[src/rtl/cnn_seq_pkg.sv]
// Shared types for the CNN layer sequencer: op-code layout, operation codes,
// sequencer states and the legal-operation test.
package cnn_seq_pkg;

    typedef enum logic [2:0] {
        OP_IDLE         = 3'b000,
        OP_CONV         = 3'b001,
        OP_CONV_POOL    = 3'b010,
        OP_FC           = 3'b011,
        OP_CONV_POOL_FC = 3'b110,
        OP_OUT          = 3'b111
    } op_e;

    typedef struct packed {
        logic [4:0] wdim;
        logic [5:0] nfilt;
        logic [2:0] op;
    } op_code_t;

    typedef enum logic [2:0] {
        S_IDLE,
        S_ISSUE,
        S_WAIT,
        S_GAP,
        S_DONE
    } seq_state_e;

    localparam int OP_W = 14;

    // OP_IDLE is deliberately not legal: it must never pulse the controller.
    function automatic logic is_legal_op(input logic [2:0] op);
        case (op)
            OP_CONV, OP_CONV_POOL, OP_FC, OP_CONV_POOL_FC, OP_OUT: return 1'b1;
            default:                                               return 1'b0;
        endcase
    endfunction

endpackage

[src/rtl/cnn_layer_sequencer_prog_mem.sv]
// Layer program store: DEPTH x 14-bit register file, one synchronous write
// port and one asynchronous read port. Contents are not reset.
module cnn_seq_prog_mem
    import cnn_seq_pkg::*;
#(
    parameter int DEPTH = 16,
    parameter int AW    = $clog2(DEPTH)
) (
    input  logic          clk,
    input  logic          we,
    input  logic [AW-1:0] wr_addr,
    input  op_code_t      wr_data,
    input  logic [AW-1:0] rd_addr,
    output op_code_t      rd_data
);

    op_code_t mem [DEPTH];

    always_ff @(posedge clk) begin
        if (we) begin
            mem[wr_addr] <= wr_data;
        end
    end

    assign rd_data = mem[rd_addr];

endmodule

[src/rtl/cnn_layer_sequencer.sv]
// Issues one op code per layer of a host-loaded program and waits for the
// controller's layer-done pulse. Optional per-layer watchdog: SEQ_TIMEOUT_EN.
//
// state   | meaning
// S_IDLE  | accepts program writes and start
// S_ISSUE | one cycle: op code on op_code_o (0 if the entry is skipped)
// S_WAIT  | waiting for layer_done_i
// S_GAP   | idle spacing before the next issue
// S_DONE  | one cycle: seq_done_o pulse, busy_o drops afterwards
module cnn_layer_sequencer
    import cnn_seq_pkg::*;
#(
    parameter int DEPTH       = 16,
    parameter int AW          = $clog2(DEPTH),
    parameter int GAP_CYC     = 2,
    parameter int TIMEOUT_CYC = 4096
) (
    input  logic            clk,
    input  logic            rst,
    input  logic            prog_valid_i,
    output logic            prog_ready_o,
    input  logic [AW-1:0]   prog_addr_i,
    input  logic [OP_W-1:0] prog_data_i,
    input  logic            start_i,
    input  logic [AW:0]     num_layers_i,
    input  logic            layer_done_i,
    output logic [OP_W-1:0] op_code_o,
    output logic            busy_o,
    output logic            seq_done_o,
    output logic            err_o,
    output logic [AW-1:0]   cur_layer_o
);

    if (DEPTH < 2 || GAP_CYC < 0 || GAP_CYC > 15 || TIMEOUT_CYC < 1) begin : g_bad_param
        $error("cnn_layer_sequencer: parameter out of range");
    end

    localparam logic [3:0] GAP_LD = 4'(GAP_CYC);
    localparam logic [AW:0] N_MAX = (AW + 1)'(DEPTH);

    seq_state_e  state;
    logic [AW:0] n_lat;
    logic [AW:0] l_idx;
    logic [AW:0] l_nxt;
    logic [3:0]  gap_cnt;
    logic [AW-1:0] rd_addr;
    op_code_t    rd_data;
    logic        prog_we;
    logic        issue_ok;
    logic        start_ok;

`ifdef SEQ_TIMEOUT_EN
    localparam int TW = $clog2(TIMEOUT_CYC + 1);
    localparam logic [TW-1:0] WAIT_LD = TW'(TIMEOUT_CYC - 1);
    logic [TW-1:0] wait_cnt;
`endif

    // In S_IDLE the read port already points at entry 0 so the first issue
    // can be registered on the same edge that accepts start.
    assign rd_addr  = (state == S_IDLE) ? '0 : l_idx[AW-1:0];
    assign prog_we  = prog_valid_i && prog_ready_o;
    assign issue_ok = is_legal_op(rd_data.op);
    assign start_ok = (num_layers_i != '0) && (num_layers_i <= N_MAX);
    assign l_nxt    = l_idx + 1'b1;

    cnn_seq_prog_mem #(
        .DEPTH (DEPTH),
        .AW    (AW)
    ) u_prog_mem (
        .clk     (clk),
        .we      (prog_we),
        .wr_addr (prog_addr_i),
        .wr_data (op_code_t'(prog_data_i)),
        .rd_addr (rd_addr),
        .rd_data (rd_data)
    );

    always_ff @(posedge clk) begin
        if (rst) begin
            state        <= S_IDLE;
            n_lat        <= '0;
            l_idx        <= '0;
            gap_cnt      <= '0;
            op_code_o    <= '0;
            prog_ready_o <= 1'b0;
            busy_o       <= 1'b0;
            seq_done_o   <= 1'b0;
            err_o        <= 1'b0;
            cur_layer_o  <= '0;
`ifdef SEQ_TIMEOUT_EN
            wait_cnt     <= '0;
`endif
        end else begin
            op_code_o  <= '0;
            seq_done_o <= 1'b0;
            case (state)
                S_IDLE: begin
                    prog_ready_o <= 1'b1;
                    if (start_i) begin
                        if (start_ok) begin
                            n_lat        <= num_layers_i;
                            l_idx        <= '0;
                            cur_layer_o  <= '0;
                            err_o        <= 1'b0;
                            busy_o       <= 1'b1;
                            prog_ready_o <= 1'b0;
                            op_code_o    <= issue_ok ? rd_data : '0;
                            state        <= S_ISSUE;
                        end else begin
                            err_o <= 1'b1;
                        end
                    end
                end
                S_ISSUE: begin
                    if (issue_ok) begin
`ifdef SEQ_TIMEOUT_EN
                        wait_cnt <= WAIT_LD;
`endif
                        state <= S_WAIT;
                    end else begin
                        err_o       <= 1'b1;
                        l_idx       <= l_nxt;
                        cur_layer_o <= l_nxt[AW-1:0];
                        gap_cnt     <= GAP_LD;
                        state       <= S_GAP;
                    end
                end
                S_WAIT: begin
                    if (layer_done_i) begin
                        l_idx       <= l_nxt;
                        cur_layer_o <= l_nxt[AW-1:0];
                        if (l_nxt == n_lat) begin
                            seq_done_o <= 1'b1;
                            state      <= S_DONE;
                        end else begin
                            gap_cnt <= GAP_LD;
                            state   <= S_GAP;
                        end
                    end
`ifdef SEQ_TIMEOUT_EN
                    else if (wait_cnt == '0) begin
                        err_o      <= 1'b1;
                        seq_done_o <= 1'b1;
                        state      <= S_DONE;
                    end else begin
                        wait_cnt <= wait_cnt - 1'b1;
                    end
`endif
                end
                S_GAP: begin
                    // A zero gap still spends one cycle here.
                    if (gap_cnt <= 4'd1) begin
                        if (l_idx >= n_lat) begin
                            seq_done_o <= 1'b1;
                            state      <= S_DONE;
                        end else begin
                            op_code_o <= issue_ok ? rd_data : '0;
                            state     <= S_ISSUE;
                        end
                    end else begin
                        gap_cnt <= gap_cnt - 4'd1;
                    end
                end
                S_DONE: begin
                    busy_o       <= 1'b0;
                    prog_ready_o <= 1'b1;
                    state        <= S_IDLE;
                end
                default: state <= S_IDLE;
            endcase
            if (layer_done_i && state != S_WAIT) begin
                err_o <= 1'b1;
            end
        end
    end

endmodule

[config.mk]
export PLATFORM = asap7
export DESIGN_NAME = cnn_layer_sequencer
export DESIGN_NICKNAME = d
export VERILOG_FILES = /design/src/rtl/cnn_seq_pkg.sv /design/src/rtl/cnn_layer_sequencer_prog_mem.sv /design/src/rtl/cnn_layer_sequencer.sv
export SDC_FILE = /design/constraint.sdc
export NUM_CORES = 1
export LEC_CHECK = 0
export CAP_MARGIN = 5
export CELL_PAD_IN_SITES_DETAIL_PLACEMENT = 1
export CELL_PAD_IN_SITES_GLOBAL_PLACEMENT = 1
export CORE_ASPECT_RATIO = 1.25
export CORE_MARGIN = 1
export CORE_UTILIZATION = 55
export CORNER = TC
export DETAILED_ROUTE_END_ITERATION = 7
export DONT_BUFFER_PORTS = 1
export GPL_ROUTABILITY_DRIVEN = 0
export PLACE_DENSITY_LB_ADDON = 0.1
export SLEW_MARGIN = 20
export SYNTH_ARGS = -nofsm -noshare
export SYNTH_HDL_FRONTEND = slang
export SYNTH_SLANG_ARGS = --single-unit
[constraint.sdc]
# times in ps, capacitances in fF
create_clock -name clk -period 630 [get_ports clk]
set_input_delay 94.5 -clock clk [delete_from_list [all_inputs] [get_ports clk]]
set_output_delay 94.5 -clock clk [all_outputs]
set_load 2 [all_outputs]
==> impl_results.md, run 1 <==
- Kind of start point of the critical path: flop
- Proportion of synthesized flip-flops having asynchronous set or reset: 0%
- Synthesis-stage register bit count: between 200 and 300
- Initial Utilization: between 50 and 60%
- Worst path max stage delay: between 100 and 150 ps
- Routed Antenna Nets: 0
- Crit Path Max Fanout: 24
- Commonest register cell after synthesis: DFFHQNx1_ASAP7_75t_R
- Leakage power figure: between 150 and 200 nW
- Final routed DRC violation total: 0
- Cell family contributing the most delay on the critical path: compound AO/OA/AOI/OAI gates
- Worst Path Arrival: between 500 and 600 ps
- Switching power: about 0.00056 W
- Final slew viol count: 0
- Top Ports: 50
- Total cell area at the placement stage: between 150 and 200 um2
- Ratio of cells with drive above 1 in the final layout: a little under a third
- Clock tree from TritonCTS: built
- Insertion delay to the later sink of the worst-skew pair: approximately 100 ps
- Count of different cell masters after synthesis: 37
- Non-Filler Cell Area, Final: ~180 um2
- M2 WL: 1.627 mm
- Total number of vias: approximately 12,000
- Achievable frequency: around 2.0 GHz
- Endpoint of the worst hold-timing path: u_prog_mem.mem[7][6]$_DFFE_PP_
- Net count after synthesis: 1,358
- R2R setup slack: approximately 140 ps
- H-tree levels: 1
- Part of the power in combinational logic: between 30% and 40%
- Routed WL per cell: a little under 3 um
- Status: finished clean
- Clock skew: between 8 and 9 ps
- Global-route wire length before repair: a little over 6 mm
- Number of input and output port buffers inserted: 0
- Routed via count divided by cell count: a little over 8
- Number of setup violations in the final report: 0
- Endpoints failing hold: 0
- Share of the cycle needed by the critical path after routing: between 70% and 80%
- First-pass detailed-route iteration total: 4
- Worst vdd rail ir drop: about 3.4 mV
- Antenna cells: 0
- Cells after Synth: roughly 1,300
- Placed cell count: roughly 1,400
- Hold path startpoint: prog_data_i[6]
- Count of synthesis-stage warnings from yosys: 1
- CP Capture Type: flop
- Destination of the worst register-to-register timing path: l_idx[3]$_SDFFE_PP0P_
- Global route overflow: 0
- Clock slew at the register clock pins of the worst setup and hold paths: 17 ps
- Ratio of total power to cell area: about 11,000 nW/um2
- Placement row count: 73
- Number of standard cells in the final layout excluding fillers: approximately 1,500
- Vias in the first global route: 10,760
- Area overhead of the layout relative to synthesis: 4.411%
- Area of the mapped netlist: 175.9 um2
- Setup repair after global routing missed its margin: no
- Minimum clock period: around 490 ps
- M4 wire len: 343 um
- Number of cells traversed by the worst hold path: 1
- Clock Tree Root: BUFx4_ASAP7_75t_R
- Setup TNS: 0 ps
- Sequential area share after synthesis: roughly 43%
- Total number of nets in the final design: roughly 1,300
- Startpoint of the lowest-slack register-to-register path: state[2]$_SDFFE_PP0P_
- Vertical die dimension: between 20 and 25 um
- Total power of the final layout: ~0.0019 W
- Number of filler instances in the final layout: 2,183
- P_int: roughly 0.0014 W
- Worst hold path class: input port to flop
- Max-slew headroom: a little over a third
- Cells on worst reg2reg path: 8
- Clock Tree Buf Depth: 3
- Die ar.: 395.7 um2
- Required time reported for the critical path endpoint: about 720 ps
- Core region area: between 300 and 400 um2
- Most frequent cell on the critical path: AOI211x1_ASAP7_75t_R
- Total Routing Usage GR: between 10% and 20%
- Max-cap check violation count: 0
- Type of the worst setup path: flop to flop
- DRC violation total after the first TritonRoute iteration: 302
- Share of power burned in the clock network: ~20%
- Worst hold-check slack: between 7 and 8 ps
- Clock buffers created by TritonCTS: 30
- M3 layer wire length in the routed design: between 2 and 2.5 mm
- Worst Tran Pin Value: between 200 and 250 ps
- Number of buffer and inverter instances along the worst setup path: 0
- Cell Chain, Critical Path: AND3x1 > AOI21x1 > OA22x2 > AO221x1 > AOI211x1 > OA31x2 > AOI211x1 > AO32x1
- Pin count of the biggest net entering global routing: approximately 50
- Clk sinks: 259
- Library cell contributing the largest single delay on the critical path: AOI21x1_ASAP7_75t_R
- Net Sw Frac: between 20 and 30%
- Horizontal die dimension: 17.99 um
- Relative contribution of sequential cells to total power: a little under half
- Overall routed net length: around 4.3 mm
- Post-synthesis average cell area: 0.1322 um2
- Detailed Place HPWL: between 2 and 3 mm
[layer usage]
layer,GRT usage [%],share of wire (%),up-vias
M3,26.78,52,557
M2,28.56,38,6826
M6,0,0,0
M1,-,-,4515
M4,2.029,8.0,83
M7,0,0,-
M5,2.321,2.4,0
[registers in the layout (all words and copies together) (netlist names)]
name            count
n_lat               5
seq_done_o          1
u_prog_mem.mem    224
l_idx               2
err_o               1
gap_cnt             4
state               3
prog_ready_o        1
busy_o              1
cur_layer_o         3
op_code_o          14
[power by group through the flow]
stage,clock network [W],logic [W],registers [W]
floorplan,0,0.000580,0.000926
global placement,0,0.000597,0.000942
detailed placement,0,0.000604,0.000944
CTS,0.000382,0.000617,0.000928
global route,0.000398,0.000653,0.000940
finish,0.000382,0.000625,0.000929
[stage by stage]
step	utilization [%]	worst slack, ps
2_1_floorplan	-	266.3
3_3_place_gp	54.71	145.7
3_5_place_dp	54.80	137.8
4_1_cts	57.85	141.1
5_1_grt	58.48	121.0
6_report	58.48	136.8
[cells in the final DEF (no fill, tap or decap), types with 3 or more instances in the layout]
cell type,netlist,layout
AND2x2_ASAP7_75t_R,83,83
AND3x1_ASAP7_75t_R,27,27
AND4x1_ASAP7_75t_R,4,4
AO21x1_ASAP7_75t_R,217,217
AO221x1_ASAP7_75t_R,34,34
AO22x1_ASAP7_75t_R,7,7
AO32x1_ASAP7_75t_R,5,5
AOI211x1_ASAP7_75t_R,5,5
AOI21x1_ASAP7_75t_R,3,3
BUFx2_ASAP7_75t_R,114,55
BUFx3_ASAP7_75t_R,4,13
BUFx4_ASAP7_75t_R,0,3
BUFx4f_ASAP7_75t_R,0,10
BUFx6f_ASAP7_75t_R,4,8
BUFx8_ASAP7_75t_R,0,28
DFFHQNx1_ASAP7_75t_R,259,259
INVx1_ASAP7_75t_R,49,48
NAND2x1_ASAP7_75t_R,83,83
NOR2x1_ASAP7_75t_R,164,164
OA211x2_ASAP7_75t_R,33,33
OA21x2_ASAP7_75t_R,131,131
OA22x2_ASAP7_75t_R,25,25
OA31x2_ASAP7_75t_R,4,4
OAI21x1_ASAP7_75t_R,26,26
OR2x2_ASAP7_75t_R,9,9
OR3x1_ASAP7_75t_R,17,17
OR4x1_ASAP7_75t_R,4,4
XNOR2x2_ASAP7_75t_R,3,3
[final cells by class]
type	count	area (um2)	area share [%]
multi-input cells	898	88.63	48.27
flip-flops and latches	259	75.52	41.13
clock inverters	1	0.1021	0.05558
inverters	50	2.216	1.207
well taps	146	4.257	2.319
repair buffers	67	5.657	3.081
clock buffers	51	7.232	3.938
[cells by family (layout without fill, tap and decap cells)]
family | after synthesis | in the layout | share of synthesized area, %
buffers and inverters | 173 | 169 | 6.657
AND/OR/NAND/NOR | 396 | 396 | 19.93
flip-flops | 259 | 259 | 42.94
XOR/XNOR | 5 | 5 | 0.4560
AO/OA/AOI/OAI | 497 | 497 | 30.01
[Yosys cell counts (2+ instances only)]
cell type / count / area share [%]
OR2x2_ASAP7_75t_R: 9 / 0.45
AO22x1_ASAP7_75t_R: 7 / 0.52
INVx1_ASAP7_75t_R: 49 / 1.2
AO32x1_ASAP7_75t_R: 5 / 0.33
NAND2x1_ASAP7_75t_R: 83 / 4.1
AND4x1_ASAP7_75t_R: 4 / 0.23
OA22x2_ASAP7_75t_R: 25 / 2.1
AND3x1_ASAP7_75t_R: 27 / 1.3
XNOR2x2_ASAP7_75t_R: 3 / 0.27
OR4x1_ASAP7_75t_R: 4 / 0.23
AOI21x1_ASAP7_75t_R: 3 / 0.20
AND5x1_ASAP7_75t_R: 2 / 0.13
NOR2x1_ASAP7_75t_R: 164 / 8.2
AOI211x1_ASAP7_75t_R: 5 / 0.50
DFFHQNx1_ASAP7_75t_R: 259 / 43
AO221x1_ASAP7_75t_R: 34 / 2.8
BUFx2_ASAP7_75t_R: 114 / 4.7
BUFx3_ASAP7_75t_R: 4 / 0.20
OA211x2_ASAP7_75t_R: 33 / 2.2
AND2x2_ASAP7_75t_R: 83 / 4.1
BUFx6f_ASAP7_75t_R: 4 / 0.33
OA21x2_ASAP7_75t_R: 131 / 7.6
OR3x1_ASAP7_75t_R: 17 / 0.85
AOI221x1_ASAP7_75t_R: 2 / 0.23
OA31x2_ASAP7_75t_R: 4 / 0.50
OAI21x1_ASAP7_75t_R: 26 / 1.7
XOR2x2_ASAP7_75t_R: 2 / 0.18
OAI22x1_ASAP7_75t_R: 2 / 0.17
AO21x1_ASAP7_75t_R: 217 / 11
[timing repair]
action / CTS / global route
setup buffers: 0 / 0
gates resized for setup: 0 / 0
hold endpoints to repair: 127 / 15
hold buffers: 31 / 15
[worst max path at each step]
| stage | from | end | slack (ps) | cells past startpoint |
|---|---|---|---|---|
| floorplan | num_layers_i[3] | op_code_o[10]$_SDFF_PP0_ | 266 | 9 |
| global placement | state[2]$_SDFFE_PP0P_ | l_idx[3]$_SDFFE_PP0P_ | 146 | 8 |
| detailed placement | state[2]$_SDFFE_PP0P_ | l_idx[3]$_SDFFE_PP0P_ | 138 | 8 |
| CTS | state[2]$_SDFFE_PP0P_ | l_idx[3]$_SDFFE_PP0P_ | 141 | 8 |
| global route | state[2]$_SDFFE_PP0P_ | l_idx[3]$_SDFFE_PP0P_ | 121 | 8 |
| finish | state[2]$_SDFFE_PP0P_ | l_idx[3]$_SDFFE_PP0P_ | 137 | 8 |
(Power assumes the default switching activity.)
==> inputs of run 2 (changes only) <==
--- a/config.mk
+++ b/config.mk
@@ -10,7 +10,7 @@
 export CELL_PAD_IN_SITES_GLOBAL_PLACEMENT = 1
 export CORE_ASPECT_RATIO = 1.25
 export CORE_MARGIN = 1
-export CORE_UTILIZATION = 55
+export CORE_UTILIZATION = 51
 export CORNER = TC
 export DETAILED_ROUTE_END_ITERATION = 7
 export DONT_BUFFER_PORTS = 1
==> constraint.sdc (replaced) <==
# times in ps, capacitances in fF
create_clock -name clk -period 475 [get_ports clk]
set_input_delay 71.25 -clock clk [delete_from_list [all_inputs] [get_ports clk]]
set_output_delay 71.25 -clock clk [all_outputs]
set_load 2 [all_outputs]
==> run 2 against run 1 <==
  * Clock power grew 36%
  * Core utilization fell by 4.8 points
  * Via count decreased by 4.1%
  * Count of clock-buffer cells in the layout unchanged
  * Fmax is 22% higher
  * Highest routed layer unchanged
  * First-iteration DRC count decreased by 15%
  * Wire length fell by 9.1%
  * Worst setup slack worse by 65 ps
  * Combinational power rose by 32%
==> impl_results.md, run 2 (synthesis gave the netlist of run 1 again) <==
- Most frequent cell on the critical path: AOI211x1_ASAP7_75t_R
- Routed via count divided by cell count: 7.866 (-3.4%)
- Buffers inserted during post-CTS setup optimization: 0 (unchanged)
- Worst Path Arrival: 492 ps (-91 ps)
- Horizontal die dimension: 18.61 um (+3.4%)
- Worst Tran Pin Value: 186.3 ps (-19.32 ps)
- Core region area: 340.2 um2 (+8.3%)
- Top Ports: 50 (unchanged)
- Worst path max stage delay: 55 ps (-45 ps)
- Initial Utilization: 51.70% (-4.3 points)
- Ratio of total power to cell area: 14,090 nW/um2 (+34%)
- CP Capture Type: flop
- R2R setup slack: 72 ps (-65 ps)
- Minimum clock period: 403.0 ps (-90.20 ps)
- Global route overflow: 0 (unchanged)
- Endpoints failing hold: 0 (unchanged)
- Vertical die dimension: 22.76 um (+3.5%)
- First-pass detailed-route iteration total: 4 (unchanged)
- Die ar.: 423.6 um2 (+7.0%)
- Achievable frequency: 2.482 GHz (+22%)
- Most common cell after layout, fill and taps aside: DFFHQNx1_ASAP7_75t_R
- Library cell contributing the largest single delay on the critical path: AND3x1_ASAP7_75t_R
- Max-slew headroom: 41.79% (+6.0 points)
- Placement row count: 76 (+4.1%)
- Launching instance or port of the critical path: state[2]$_SDFFE_PP0P_
- Total number of nets in the final design: 1,317 (-1.3%)
- Number of filler instances in the final layout: 2,248 (+3.0%)
- Area overhead of the layout relative to synthesis: 3.780%
- Number of setup violations in the final report: 0 (unchanged)
- Register name with the most flops: u_prog_mem.mem
- Destination of the worst register-to-register timing path: l_idx[3]$_SDFFE_PP0P_
- Largest registers in the final layout: u_prog_mem.mem (224), op_code_o (14), n_lat (5)
- Clock skew: 8.227 ps (-0.2291 ps)
- Routed WL per cell: 2.681 um (-8.4%)
- H-tree levels: 1 (unchanged)
- Final slew viol count: 0 (unchanged)
- Global-route wire length before repair: 5.932 mm (-3.9%)
- Worst setup path endpoint: l_idx[3]$_SDFFE_PP0P_
- Hold path startpoint: rst
- Clock tree from TritonCTS: built
- Ratio of cells with drive above 1 in the final layout: 30.40% (-0.89 points)
- Placed cell count: 1,384 (+1.2%)
- Commonest cells after routing, fill and taps aside: DFFHQNx1_ASAP7_75t_R (259), AO21x1_ASAP7_75t_R (217), NOR2x1_ASAP7_75t_R (164), OA21x2_ASAP7_75t_R (131)
- Final routed DRC violation total: 0 (unchanged)
- Max FFs per register: 224 (unchanged)
- Worst hold path class: input port to flop
- Share of the cycle needed by the critical path after routing: 84.84% (+6.6 points)
- Pin count of the biggest net entering global routing: 45 (-8.2%)
- Setup TNS: 0 ps (unchanged)
- Number of buffer and inverter instances along the worst setup path: 1 (+1)
- Max-cap check violation count: 0 (unchanged)
- Count of cell instances traversed by the critical path: 9 (+1)
- Insertion delay to the later sink of the worst-skew pair: 103 ps (about the same)
- Crit Path Max Fanout: 24 (unchanged)
- Clock buffers created by TritonCTS: 30 (unchanged)
- Cell family contributing the most delay on the critical path: compound AO/OA/AOI/OAI gates
- Number of input and output port buffers inserted: 0 (unchanged)
- Worst vdd rail ir drop: 5.105 mV (+51%)
- Total Routing Usage GR: 11.10% (-1.3 points)
- Type of the worst setup path: flop to flop
- Startpoint of the lowest-slack register-to-register path: state[2]$_SDFFE_PP0P_
- Kind of start point of the critical path: flop
- Vias in the first global route: 10,630 (-1.2%)
- Clock Tree Root: BUFx4_ASAP7_75t_R
- Setup repair after global routing missed its margin: no
- Antenna cells: 0 (unchanged)
- Clock slew at the register clock pins of the worst setup and hold paths: 16 ps (about the same)
- Overall routed net length: 3.917 mm (-9.1%)
- Leakage power figure: 158.4 nW (-0.95%)
- Detailed Place HPWL: 2.559 mm (+1.5%)
- Total number of vias: 11,490 (-4.1%)
- Cells on worst reg2reg path: 9 (+1)
- Number of standard cells in the final layout excluding fillers: 1,461 (-0.75%)
- DRC violation total after the first TritonRoute iteration: 258 (-15%)
- Routed Antenna Nets: 0 (unchanged)
- Cell Chain, Critical Path: AND3x1 > NOR2x1 > BUFx3 > OA21x2 > AOI221x1 > AOI211x1 > OA31x2 > AOI211x1 > AO32x1
- Required time reported for the critical path endpoint: 564 ps (-156 ps)
- Clk sinks: 259 (unchanged)
- Status: finished clean
- Utilization of the core after routing: 53.65% (-4.8 points)
- Clock Tree Buf Depth: 3 (unchanged)
run 2: changes by cell type in the layout (fill, tap and decap cells not counted), moves of 2 or more:
cell	delta
BUFx2_ASAP7_75t_R	-20
BUFx3_ASAP7_75t_R	+10
BUFx6f_ASAP7_75t_R	-6
BUFx4f_ASAP7_75t_R	-2
run 2: tightest hold or removal path, delay by kind of cell:
kind	cells	cell delay, ps
AO/OA/AOI/OAI	1	12
buffers and inverters	2	40
run 2: timing repair:
item,in CTS,in global routing
hold buffers,21,4
endpoints found under the setup margin,0,0
endpoints found under the hold margin,233,4
resized for setup,0,0
run 2: layer usage:
layer | vias up | part of all wire (%) | GRT usage (%) | wire length (um)
M6 | 0 | 0 | 0 | 0
M7 | - | 0 | 0 | 0
M4 | 75 | 7.0 | 1.940 | 274
M5 | 0 | 1.9 | 1.799 | 73
M1 | 4481 | - | - | -
M2 | 6466 | 42 | 26.45 | 1638
M3 | 470 | 49 | 23.58 | 1931
run 2: through the flow:
step / power (W) / hold slack (ps) / setup slack, ps / instance area, um2
finish: 0.002572 / 9.381 / 72.02 / 182.5
detailed placement: 0.002058 / 60.99 / 73.10 / 173.1
global placement: 0.002051 / 60.67 / 74.70 / 173.1
floorplan: 0.001997 / 56.68 / 114.7 / 175.9
global route: 0.002655 / 2.631 / 55.83 / 182.5
CTS: 0.002579 / 2.212 / 72.82 / 182.2
run 2: worst min-delay path by stage:
| stage | slack (ps) | end | depth (start not counted) |
|---|---|---|---|
| finish | 9 | cur_layer_o[0]$_SDFFE_PP0P_ | 3 |
| global route | 3 | cur_layer_o[0]$_SDFFE_PP0P_ | 3 |
| CTS | 2 | n_lat[3]$_SDFFE_PP0P_ | 2 |
| detailed placement | 61 | err_o$_SDFFE_PP0P_ | 1 |
| global placement | 61 | err_o$_SDFFE_PP0P_ | 1 |
| floorplan | 57 | err_o$_SDFFE_PP0P_ | 1 |
run 2: final cells by class:
class / instances / area (um2) / area share, %
Clock buffer: 51 / 7.509 / 4.114
Clock inverter: 1 / 0.07290 / 0.03994
Inverter: 50 / 2.216 / 1.214
Multi-Input combinational cell: 898 / 88.63 / 48.56
Sequential cell: 259 / 75.52 / 41.38
Tap cell: 152 / 4.432 / 2.429
Timing Repair Buffer: 50 / 4.126 / 2.261
run 2: power breakdown:
| part | switching, W | leakage (nW) | total [W] | internal (W) |
|---|---|---|---|---|
| registers | 0.000160 | 58.3 | 0.00123 | 0.00107 |
| clock network | 0.000227 | 9.92 | 0.000518 | 0.000291 |
| logic | 0.000341 | 90.1 | 0.000826 | 0.000486 |
| total | 0.000728 | 158 | 0.00257 | 0.00184 |
==> inputs of run 3 (changes only) <==
==> constraint.sdc (replaced) <==
# times in ps, capacitances in fF
create_clock -name clk -period 390 [get_ports clk]
set_input_delay 58.5 -clock clk [delete_from_list [all_inputs] [get_ports clk]]
set_output_delay 58.5 -clock clk [all_outputs]
set_load 2 [all_outputs]
==> run 3 against run 2 <==
  * Core utilization grew 0.84 points
  * Critical endpoint is now cur_layer_o[1]$_SDFFE_PP0P_
  * Non-clock buffer count is 33 higher
  * Largest power group unchanged
  * Critical path type unchanged
  * Worst setup slack worse by 60 ps
==> impl_results.md, run 3 (synthesis gave the netlist of run 1 again) <==
- Status: finished clean
- Worst Path Arrival: 476 ps (-16 ps)
- Number of cells traversed by the worst hold path: 4 (+1)
- Final routed DRC violation total: 0 (unchanged)
- Ratio of total power to cell area: 17,060 nW/um2 (+21%)
- Achievable frequency: 2.645 GHz (+6.6%)
- M3 layer wire length in the routed design: 2.036 mm (+5.4%)
- Ratio of cells with drive above 1 in the final layout: 32.27% (+1.9 points)
- Clock buffers created by TritonCTS: 30 (unchanged)
- R2R setup slack: 12 ps (-60 ps)
- Most frequent cell on the critical path: AOI211x1_ASAP7_75t_R
- Worst hold path class: input port to flop
- Detailed Place HPWL: 2.691 mm (+5.1%)
- Required time reported for the critical path endpoint: 488 ps (-77 ps)
- Initial Utilization: 51.70% (unchanged)
- Library cell contributing the largest single delay on the critical path: DFFHQNx1_ASAP7_75t_R
- Placement row count: 76 (unchanged)
- Relative contribution of sequential cells to total power: 47.5% (-0.2 points)
- H-tree levels: 1 (unchanged)
- Part of the power in combinational logic: 32.4% (+0.3 points)
- Grt M2 use: 26.73% (+0.29 points)
- Clock tree from TritonCTS: built
- Net Sw Frac: 28.50% (+0.21 points)
- Top Ports: 50 (unchanged)
- Cell Chain, Critical Path: BUFx6f > AND2x2 > AO21x1 > OA21x2 > AO221x1 > AOI211x1 > OA31x2 > AOI211x1 > AO32x1
- Final slew viol count: 0 (unchanged)
- Pin count of the biggest net entering global routing: 45 (unchanged)
- Hold path startpoint: layer_done_i
- M2 WL: 1.653 mm (+0.92%)
- Total number of nets in the final design: 1,350 (+2.5%)
- Global-route wire length before repair: 6.106 mm (+2.9%)
- Type of the worst setup path: flop to flop
- Share of the cycle needed by the critical path after routing: 96.95% (+12 points)
- Overall routed net length: 4.034 mm (+3.0%)
- Utilization of the core after routing: 54.49% (+0.84 points)
- Kind of start point of the critical path: flop
- Worst hold-check slack: 6.049 ps (-3.332 ps)
- Clock skew: 7.728 ps (-0.4992 ps)
- Max-slew headroom: 51.18% (+9.4 points)
- Clock slew at the register clock pins of the worst setup and hold paths: 17 ps (about the same)
- Area overhead of the layout relative to synthesis: 5.397%
- Die ar.: 423.6 um2 (unchanged)
- Startpoint of the lowest-slack register-to-register path: cur_layer_o[0]$_SDFFE_PP0P_
- Number of standard cells in the final layout excluding fillers: 1,497 (+2.5%)
- Share of power burned in the clock network: 20.1% (about the same)
- CP Capture Type: flop
- Crit Path Max Fanout: 19 (-21%)
- Routing usage on M4: 2.033% (+0.093 points)
- Max FFs per register: 224 (unchanged)
- M3 demand-to-capacity share in global routing: 24.71% (+1.1 points)
- Most common cell after layout, fill and taps aside: DFFHQNx1_ASAP7_75t_R
- Total number of vias: 11,660 (+1.5%)
- Core region area: 340.2 um2 (unchanged)
- P_int: 0.002261 W (+23%)
- Buffers inserted during post-CTS setup optimization: 0 (unchanged)
- Worst path max stage delay: 75 ps (+20 ps)
- Vertical die dimension: 22.76 um (unchanged)
- Setup TNS: 0 ps (unchanged)
- Routed WL per cell: 2.695 um (+0.51%)
- Max-cap check violation count: 0 (unchanged)
- Vias in the first global route: 10,760 (+1.2%)
- DRC violation total after the first TritonRoute iteration: 242 (-6.2%)
- Clock Tree Buf Depth: 3 (unchanged)
- Destination of the worst register-to-register timing path: cur_layer_o[1]$_SDFFE_PP0P_
- Clock Tree Root: BUFx4_ASAP7_75t_R
- Global route hottest layer: M2
- Insertion delay to the later sink of the worst-skew pair: 103 ps (about the same)
- Placed cell count: 1,401 (+1.2%)
- Switching power: 0.0009015 W (+24%)
- Clk sinks: 259 (unchanged)
- Horizontal die dimension: 18.61 um (unchanged)
- Number of filler instances in the final layout: 2,281 (+1.5%)
- Leakage power figure: 162.9 nW (+2.8%)
- First-pass detailed-route iteration total: 3 (-1)
- Routed Antenna Nets: 0 (unchanged)
- Commonest cells after routing, fill and taps aside: DFFHQNx1_ASAP7_75t_R (259), AO21x1_ASAP7_75t_R (217), NOR2x1_ASAP7_75t_R (164), OA21x2_ASAP7_75t_R (131)
- Endpoint of the worst hold-timing path: err_o$_SDFFE_PP0P_
- Number of setup violations in the final report: 0 (unchanged)
- Total Routing Usage GR: 11.43% (+0.33 points)
- Largest registers in the final layout: u_prog_mem.mem (224), op_code_o (14), n_lat (5)
- M4 wire len: 275 um (+0.36%)
- Worst vdd rail ir drop: 6.507 mV (+27%)
- Cells on worst reg2reg path: 9 (unchanged)
- Global route overflow: 0 (unchanged)
- Setup repair after global routing missed its margin: no
- Routed via count divided by cell count: 7.791 (-0.95%)
- Register name with the most flops: u_prog_mem.mem
- Minimum clock period: 378.1 ps (-24.86 ps)
- Antenna cells: 0 (unchanged)
- Number of input and output port buffers inserted: 0 (unchanged)
- Worst Tran Pin Value: 156.2 ps (-30.05 ps)
- Endpoints failing hold: 0 (unchanged)
run 3: cell types whose count changed in the layout (fill, tap and decap cells not counted):
cell / before / now
BUFx10_ASAP7_75t_R: 1 / 3
BUFx2_ASAP7_75t_R: 35 / 54
BUFx24_ASAP7_75t_R: 1 / 0
BUFx3_ASAP7_75t_R: 23 / 39
BUFx6f_ASAP7_75t_R: 2 / 3
INVx2_ASAP7_75t_R: 2 / 1
run 3: area by class of cell:
| cell class | instances | area (um2) | area share [%] |
|---|---|---|---|
| tap | 152 | 4.432 | 2.391 |
| multi-input combinational | 898 | 88.63 | 47.82 |
| clock buffer | 55 | 7.698 | 4.153 |
| inverter | 50 | 2.231 | 1.203 |
| timing repair buffer | 83 | 6.838 | 3.689 |
| sequential | 259 | 75.52 | 40.75 |
run 3: stage by stage:
| step | power, W | instance area (um2) | worst slack [ps] |
|---|---|---|---|
| floorplan | 0.002432 | 175.9 | 29.69 |
| global placement | 0.002512 | 174.7 | 17.66 |
| detailed placement | 0.002524 | 174.7 | 11.42 |
| CTS | 0.003166 | 184.6 | 11.94 |
| global route | 0.003262 | 185.4 | 2.274 |
| finish | 0.003163 | 185.4 | 11.88 |
run 3: worst max path at each step:
stage / slack, ps / to / cells after the start / start
floorplan: 30 / l_idx[3]$_SDFFE_PP0P_ / 11 / state[2]$_SDFFE_PP0P_
global placement: 18 / l_idx[3]$_SDFFE_PP0P_ / 8 / cur_layer_o[0]$_SDFFE_PP0P_
detailed placement: 11 / l_idx[3]$_SDFFE_PP0P_ / 8 / cur_layer_o[0]$_SDFFE_PP0P_
CTS: 12 / cur_layer_o[1]$_SDFFE_PP0P_ / 8 / cur_layer_o[0]$_SDFFE_PP0P_
global route: 2 / cur_layer_o[1]$_SDFFE_PP0P_ / 9 / cur_layer_o[0]$_SDFFE_PP0P_
finish: 12 / cur_layer_o[1]$_SDFFE_PP0P_ / 9 / cur_layer_o[0]$_SDFFE_PP0P_
run 3: repair_timing:
item                                    in CTS  in global routing
endpoints found under the setup margin       0                  4
resized for setup                            0                  1
endpoints found under the hold margin      243                 21
hold buffers                                31                 10
run 3: per-layer routing:
metal  up-vias  share of wire, %
M7           -                 0
M6           0                 0
M5           0               1.7
M4          66               6.8
M3         418                50
M2        6629                41
M1        4550                 -
run 3: critical path: cells and delay by family, from the launching register on:
kind	cells	cell delay (ps)
compound gates	7	229
simple gates	1	27
buf+inv	1	36
flops	1	75
run 3: power by group through the flow:
stage	clock network (W)	logic, W	registers [W]
after floorplan	0	0.000936	0.00150
after global placement	0	0.000985	0.00153
after detailed placement	0	0.000995	0.00153
after CTS	0.000640	0.00102	0.00150
after global routing	0.000668	0.00107	0.00152
final	0.000636	0.00102	0.00150
